<file path="src/rtl/prio_arb_rr.sv">
`timescale 1ns/1ps
`default_nettype none
// ============================================================================
// Module   : prio_arb_rr
// Brief    : Registered N-input priority/round-robin arbiter with one-hot
//            grant and VALID/READY output handshake.
// Revision : 1.0 - initial release
// ============================================================================
module prio_arb_rr #(
    parameter int N = 8
) (
    input  logic                 CLK,
    input  logic                 RST,
    input  logic [N-1:0]         A,
    input  logic                 RR_EN,
    input  logic                 READY,
    output logic                 VALID,
    output logic [$clog2(N)-1:0] Y,
    output logic [N-1:0]         GRANT
);

    localparam int W = $clog2(N);

    logic         r_valid;
    logic [W-1:0] r_y;
    logic [W-1:0] r_last;

    logic         w_ld;
    logic         w_any;
    logic [W-1:0] w_fix_idx;
    logic [W-1:0] w_rr_idx;
    logic         w_rr_hit;
    logic [W-1:0] w_cand;
    logic [W-1:0] w_win;
    logic [N-1:0] w_grant;

    assign w_ld  = !r_valid || READY;
    assign w_any = |A;

    // Fixed priority: later (higher) indices overwrite earlier ones.
    always_comb begin
        w_fix_idx = '0;
        for (int i = 0; i < N; i++) begin
            if (A[W'(i)]) begin
                w_fix_idx = W'(i);
            end
        end
    end

    // Round-robin search LAST-1 downwards, wrapping modulo N, LAST checked last.
    always_comb begin
        w_rr_idx = '0;
        w_rr_hit = 1'b0;
        w_cand   = '0;
        for (int k = 1; k <= N; k++) begin
            w_cand = W'((int'(r_last) + N - k) % N);
            if (!w_rr_hit && A[w_cand]) begin
                w_rr_idx = w_cand;
                w_rr_hit = 1'b1;
            end
        end
    end

    assign w_win = RR_EN ? w_rr_idx : w_fix_idx;

    always_ff @(posedge CLK or posedge RST) begin
        if (RST) begin
            r_valid <= 1'b0;
            r_y     <= '0;
            r_last  <= '0;
        end else if (w_ld) begin
            if (w_any) begin
                r_valid <= 1'b1;
                r_y     <= w_win;
                r_last  <= w_win;
            end else begin
                r_valid <= 1'b0;
            end
        end
    end

    always_comb begin
        w_grant = '0;
        if (r_valid) begin
            w_grant[r_y] = 1'b1;
        end
    end

    assign VALID = r_valid;
    assign Y     = r_y;
    assign GRANT = w_grant;

endmodule
`default_nettype wire

</file>
<file path="config.mk">
export PLATFORM = ihp-sg13g2
export DESIGN_NAME = prio_arb_rr
export DESIGN_NICKNAME = d
export VERILOG_FILES = /design/src/rtl/prio_arb_rr.sv
export SDC_FILE = /design/constraint.sdc
export NUM_CORES = 1
export LEC_CHECK = 0
export ABC_AREA = 1
export BUFFER_PORTS_ARGS = -buffer_cell sg13g2_buf_2
export CORE_AREA = 22 22 85 88
export DETAILED_ROUTE_END_ITERATION = 12
export DIE_AREA = 0 0 107 110
export PLACE_DENSITY_LB_ADDON = 0.2
export SETUP_SLACK_MARGIN = 0.2
export SYNTH_ARGS = -nofsm -noshare
export SYNTH_HDL_FRONTEND = slang
export SYNTH_SLANG_ARGS = --single-unit
</file>
<file path="constraint.sdc">
create_clock -name CLK -period 1.9 [get_ports CLK]
set_clock_uncertainty 0.2 [all_clocks]
set_input_delay 0.38 -clock CLK [delete_from_list [all_inputs] [get_ports CLK]]
set_output_delay 0.38 -clock CLK [all_outputs]
set_load 0.05 [all_outputs]
</file>
==> results.txt, run 1 <==
The routed design has 4.59 mm of wire. After layout, the worst path uses 92.0% of the clock period. The count of buffers added on input and output ports is 23. The clock latency at the later pin of the worst-skew pair is 0.13 ns, and the Metal4 wirelength from detailed routing is 386 microns. The average instance area after synthesis is 9.35 sq um. STA classifies the critical path startpoint as a flip-flop. The first global-routing pass estimated 6.96 mm of wire. The worst slew slack as a fraction of its limit was 92.1%. The placed instance area was 1780 sq um; the count of nets after finishing was 237.

Post-synthesis cell count: 167. The run gives 0.15 ns as the minimum setup slack among reg-to-reg paths. The tools report the standard cell core area as 4040 sq um. The critical path contains buffers and inverters numbering 2 combined.

After routing, the total negative slack on setup checks comes to 0 ns. In this run, synthesis produced a sequential element count of 4. Quantity of hold-fixing buffers added after cts: 0. The detail route stage leaves a number of antenna-violating nets equal to 0.

Summed over all layers, the global routing overflow is 0. The number of max-fanout violations in the final report came out at 0. The biggest area contributor in the post-synthesis netlist is nand2_1. The tools report the post-synthesis instance area as 1560 sq um. The height of the die works out to 110 microns.

The most repeated library cell on the critical path was nand2_1. The tools report the pin count of the biggest net entering global routing as 9. The number of rows in the core area came out at 17.

The number of warnings printed during yosys synthesis is 1, and the fmax is 572 MHz. In this run the biggest area consumer among cell types represents 23.2% of the synthesized area. The filler cell count is 266, and the fraction of layout cells with a size suffix above 1 is 28.1%.

The transition time of the tightest slew-check pin is 0.197 ns, and the die width is 107 microns. The tools report the count of endpoints failing setup in the final report as 0. For the summed area of non-filler cells in the final layout, the log shows 2120 sq um.

The required time at the endpoint of the critical path is 1.71 ns. TritonCTS built the clock tree. The number of standard cells in the final layout excluding fillers came out at 224. The largest individual stage delay along the critical path comes from the cell dfrbpq_2.

The run gives 38.7% as the starting density of the core. The worst stage delay on the critical path works out to 0.25 ns. The number of clock buffers added by TritonCTS is 3.

The instance count after placement with tap cells included was 192; the clock-pin slew on the worst setup and hold paths was 0.03 ns. At the worst endpoint, the arrival time is 1.56 ns. Walking the worst path, the cells encountered are buf_1, nor2_2, xnor2_1, nand3_1, nand2_2, nor2_2, buf_2, nand4_1, o21ai_1, nand2_1, nor2b_2, nand2_1, nand2_1.

Number of well taps: 0. The kind of cell adding the most delay to the critical path is simple AND/OR/NAND/NOR gates. The run finished with clean final reports. The number of nets in the synthesized netlist is 179. Detailed routing inserted a total of 1,238 vias. Before antenna repair, the detailed router went through 4 iterations. Number of antenna violations at the first check in global routing: 0. The smallest clock period supported by the final layout is computed as 1.75 ns. The via count of the first global-routing pass was 1,167; the count of final max-slew check failures was 0. For the Metal3 layer wire length in the routed design, the log shows 1.66 mm. Class of the tightest hold or removal check: flip-flop to flip-flop.

The maximum clock insertion buffer count was 2; the routability congestion estimate from global placement was 0.485. The total DRC errors in the routed layout is 0, and the area growth from synthesis to final layout is 35.7%. The share of the Yosys chip area taken by registers is 12.5%. The number of hold-slack violations in the final timing report came out at 0. Synthesis instantiated 25 different standard cells from the library. The CTS H-tree depth came out at 1. Setup repair after global routing could not meet its margin everywhere. Global routing used 5.16% of the available tracks across all layers. The tools report the violation count after the first detailed-routing iteration as 103. CTS saw 4 sinks. Routed length per instance: 20.5 microns.

Across the run, the number of max-cap violations was 0. After synthesis, the cell types taking the most area are nand2_1, dfrbpq_1, nor2_1, nand3_1, inv_1. The Metal2 wire length is 2.54 mm. The logs give 3.23 mm for the sum of net half-perimeters after detailed placement and 11,800 sq um for the floorplan die area. The via density per instance came out at 5.53. The tree is rooted in a buf_2. Of all nets on the critical path, the largest fanout is 7.

The critical path start-end classification is flip-flop to flip-flop. 0 antenna diodes ended up in the layout. The tools report the count of boundary I/O pins as 24. STA classifies the critical path endpoint as a flip-flop.

The hold slack came out at 0.134 ns.
metrics by stage:
step / setup WS (ns) / utilization [%]
floorplan: 0.215 / -
global placement: 0.102 / 44.0
detailed placement: 0.0458 / 44.0
CTS: 0.203 / 49.1
global route: 0.0236 / 52.4
finish: 0.153 / 52.4
worst reg2reg max path: stages, from the launching register on:
cell      delay, ns
dfrbpq_2       0.25
buf_1          0.12
nor2_2         0.05
xnor2_1        0.13
nand3_1        0.10
nand2_2        0.07
nor2_2         0.08
buf_2          0.10
nand4_1        0.10
o21ai_1        0.16
nand2_1        0.10
nor2b_2        0.10
nand2_1        0.03
nand2_1        0.04
metal layers:
layer	vias up	GRT usage, %	part of all wire, %
Metal1	643	-	-
Metal3	57	6.85	36
Metal2	538	13.7	55
Metal4	0	0.940	8.4
Metal5	-	0	0
cells by family after synthesis:
group | Yosys count | share of synthesized area (%)
buf+inv | 24 | 11.1
flops | 4 | 12.5
compound gates | 13 | 7.78
simple gates | 122 | 64.8
xor+xnor | 4 | 3.72
sequential cells by signal, indices dropped and copies added (netlist names):
name,count
Y,3
VALID,1
placed cells by master, fill, tap and decap left out, types with 4 or more instances in the layout:
| cell | n |
|---|---|
| a21oi_1 | 5 |
| nand2_1 | 41 |
| xnor2_1 | 4 |
| buf_1 | 29 |
| nor2_2 | 10 |
| nand3_1 | 17 |
| nand2_2 | 11 |
| nor3_1 | 4 |
| o21ai_1 | 7 |
| nor2_1 | 20 |
| and3_1 | 4 |
| buf_2 | 30 |
| inv_1 | 18 |
worst paths after layout:
check | cells after the start | to | start
setup / recovery | 13 | Y[0] | Y[0]
hold / removal | 2 | Y[1] | Y[1]
setup reg to reg | 13 | Y[0] | Y[0]
hold reg to reg | 2 | Y[1] | Y[1]
max in group asynchronous | 2 | Y[0] | RST
min in group asynchronous | 2 | Y[2] | RST
timing repair:
item	in CTS	in global routing
setup buffers	18	10
resized for setup	8	16
pin swaps	6	11
setup endpoints to repair	3	3
cell type report:
class	instances	area (sq um)	area share (%)
Clock buffer	4	34.5	1.63
Inverter	20	127	5.99
Multi-Input combinational cell	139	1260	59.5
Sequential cell	4	201	9.50
Timing Repair Buffer	57	495	23.4
cells in the mapped netlist:
cell type	count
nand2b_2	1
nor2_1	26
a21oi_1	5
nor2b_1	5
nor2b_2	1
dfrbpq_1	4
nor2_2	4
buf_8	1
inv_1	18
xnor2_1	4
nor4_1	1
buf_2	1
a21o_1	1
nor3_1	5
buf_4	2
nand2_2	2
o21ai_1	7
and2_1	1
nand4_1	2
inv_2	2
nand2_1	50
nand2b_1	2
nand3_1	17
and3_1	4
nand3b_1	1
Power of run 1 is left out: the tool's default activity adds up to more than one toggle a clock period on the data nets, which glitch-free logic cannot reach.
==> inputs of run 2 (changes only) <==
--- a/config.mk
+++ b/config.mk
@@ -6,7 +6,7 @@
 export NUM_CORES = 1
 export LEC_CHECK = 0
 export ABC_AREA = 1
-export BUFFER_PORTS_ARGS = -buffer_cell sg13g2_buf_2
+export BUFFER_PORTS_ARGS = -buffer_cell sg13g2_buf_1
 export CORE_AREA = 22 22 85 88
 export DETAILED_ROUTE_END_ITERATION = 12
 export DIE_AREA = 0 0 107 110
==> run 2 against run 1 <==
Net effect:
- non-clock buffer count down 5
- maximum frequency up 0.80%
- final area down 3.5%
- register-to-register slack about the same
- setup slack better by 0.014 ns
- die area unchanged
- sequential cell count unchanged
- clock-buffer cell count unchanged
- core utilization down 1.8 points
- hold slack better by 0.0058 ns
- cell count down 2.2%
==> results.txt, run 2 (synthesized netlist as in run 1, its figures left out) <==
The run finished with clean final reports. The number of buffers inserted during clock tree synthesis was 3; the violation count after the first detailed-routing iteration was 113. The number of flip-flops in the largest register came out at 3. The floorplan has 17 rows.

The quantity of hold-fixing buffers added after cts was 0. The logs give 0 for the number of hold-slack violations in the final timing report and 0 for the residual overflow from global routing. The via count of the first global-routing pass came out at 1,107. Grouping stages by cell kind, the critical path spends the most delay in buffers and inverters. Across all setup checks in the final design, the least slack found is 0.167 ns. The library cell used most frequently in the layout, excluding fill and tap cells, is buf_1. The cell area power density is 900 nW/um^2, and the routed length per instance is 18.9 microns. The library cells used most frequently in the layout, excluding fill and tap cells, are buf_1, nand2_1, nor2_1, inv_1, nand3_1.

For the count of boundary I/O pins, the log shows 24. The startpoint class of the critical path was a flip-flop. The repair_antennas step left the layout with diodes totalling 0.

The final cycle utilization of the critical path is 91.2%, and the total DRC errors in the routed layout is 0. Adding up every negative setup slack in the final design gives 0 ns. Hold is met by 0.140 ns. At the end of routability-driven placement, the weighted congestion stood at 0.485. Measured on the finished design, the core utilization comes to 50.6%. STA classifies the critical path endpoint as a flip-flop. The logs give 0 for the number of max-fanout violations in the final report and 0.000856 W for the internal portion of total power. The tools report the CTS H-tree depth as 1. The share of total power dissipated in combinational logic is 85.8%.

From left edge to right edge, the die measures 107 microns. The required time at the endpoint of the critical path is 1.72 ns. Number of violations of the max-capacitance limit: 0. The clock-pin slew on the worst setup and hold paths is 0.03 ns, and the biggest fanout along the worst timing path is 6.

The floorplan step defined a core boundary enclosing 4040 sq um. The largest single stage delay on the critical path is 0.23 ns. Entering global routing, the biggest net connects 9 pins.

The initial utilization of the core area, before any placement, comes to 38.7%. Before CTS, the worst setup slack after placement is 0.0120 ns. The floorplan die area came out at 11,800 sq um.

Via density per instance: 5.54. Tap insertion was completed with 0 tapcells. The run gives 90.8% as the worst slew slack as a fraction of its limit. The tools report the TritonCTS sink count as 4.

The switching component of the power came out at 0.000985 W. The maximum clock insertion buffer count was 2. The logs give 577 MHz for the fmax and 1.56 ns for the critical path arrival. Compared with the post-synthesis result, the final layout area differs by 30.9%. The count of endpoints failing setup in the final report is 0. The tree is rooted in a buf_2.

The clock network is responsible for 3.2% of the overall power. The clock period could shrink to 1.73 ns. On the critical path, the stage with the largest delay is an instance of dfrbpq_2. The tools report the sum of net half-perimeters after detailed placement as 3.18 mm. Setup repair after global routing could not meet its margin everywhere. The count of input and output buffers was 23; the leakage dissipation was 134 nW. The count of final max-slew check failures was 0. The min-delay analysis places its worst path in the category flip-flop to flip-flop.

Post-detailed-routing wire length: 4.14 mm. Of the total power, the share spent switching nets is 53.5%. The logs give 1,214 for the total number of vias and 0 for the number of antenna violations at the first check in global routing.

Across every metal layer, demand over resource in global routing totals 4.90%. The floorplan step set the die height to 110 microns. The residual antenna-violating net count after detailed routing was 0; the fraction of layout cells with a size suffix above 1 was 16.9%. The worst-case IR drop observed on VDD is 5.05 mV.

The logs give 4 for the iteration count of the initial detailed-routing pass and 11.0% for the register share of total power. The count of nets after finishing is 232. The tools report the global-route wire length before repair as 6.62 mm. The worst setup path is of the flip-flop to flip-flop kind. Most repeated library cell on the critical path: buf_1.

At the pin with the least slew margin, the transition time is 0.230 ns. The critical path contains buffers and inverters numbering 10 combined. The critical path goes through buf_8, nor2_2, xnor2_1, nand3_1, buf_1, buf_2, buf_2, buf_1, buf_1, buf_1, buf_1, buf_2, buf_1, nand4_1, nand2_1. At the later pin of the worst-skew pair, clock insertion delay measures 0.14 ns. TritonCTS built the clock tree.
==> run 2: cell count changes in the layout (fill, tap and decap cells not counted), moves of 2 or more <==
cell | before | now
buf_8 | 2 | 4
buf_1 | 29 | 46
buf_2 | 30 | 6
nand2_2 | 11 | 8
inv_2 | 0 | 2
nand2_1 | 41 | 44
==> run 2: final cells by class <==
type	instances	area, sq um
Clock buffer	4	34.5
Fill cell	256	2000
Inverter	20	125
Multi-Input combinational cell	139	1240
Sequential cell	4	201
Timing Repair Buffer	52	448
==> run 2: final timing paths <==
path / slack, ns / cells after the start / startpoint / to
setup / recovery: 0.17 / 15 / Y[0] / Y[2]
hold / removal: 0.14 / 2 / Y[1] / Y[1]
setup reg to reg: 0.17 / 15 / Y[0] / Y[2]
hold reg to reg: 0.14 / 2 / Y[1] / Y[1]
max in group asynchronous: 1.17 / 2 / RST / Y[1]
min in group asynchronous: 0.30 / 2 / RST / Y[2]
==> run 2: worst min-delay path, stage by stage (launching register included) <==
cell and delay, ns:
dfrbpq_2 0.21, nand2_1 0.05, nand2_1 0.04
==> run 2: timing repair <==
item                       4_1_cts  5_1_grt
setup buffers                   17        7
setup endpoints to repair        3        3
gates resized for setup         14       12
pin swaps                       10        9
==> run 2: metal layers <==
metal / GRT usage, % / wire, microns / vias to the layer above
Metal1: - / - / 634
Metal2: 13.6 / 2180 / 537
Metal3: 6.72 / 1710 / 43
Metal4: 0 / 250 / 0
Metal5: 0 / 0 / -
==> run 2: per-stage QoR <==
stage / total power [W] / std cells / area [sq um]
6_report: 0.00184 / 219 / 2040
5_1_grt: 0.00201 / 219 / 2040
4_1_cts: 0.00168 / 212 / 1960
3_5_place_dp: 0.00136 / 191 / 1710
3_3_place_gp: 0.00135 / 191 / 1710
2_1_floorplan: 0.00115 / 167 / 1570
==> run 2: power groups by stage <==
stage | clock, W | sequential, W | combinational, W
after CTS | 0.0000584 | 0.000206 | 0.00142
after detailed placement | 0 | 0.000199 | 0.00116
after global placement | 0 | 0.000197 | 0.00115
final | 0.0000583 | 0.000203 | 0.00158
after floorplan | 0 | 0.000227 | 0.000927
after global routing | 0.0000635 | 0.000210 | 0.00173
(Power assumes the default switching activity.)
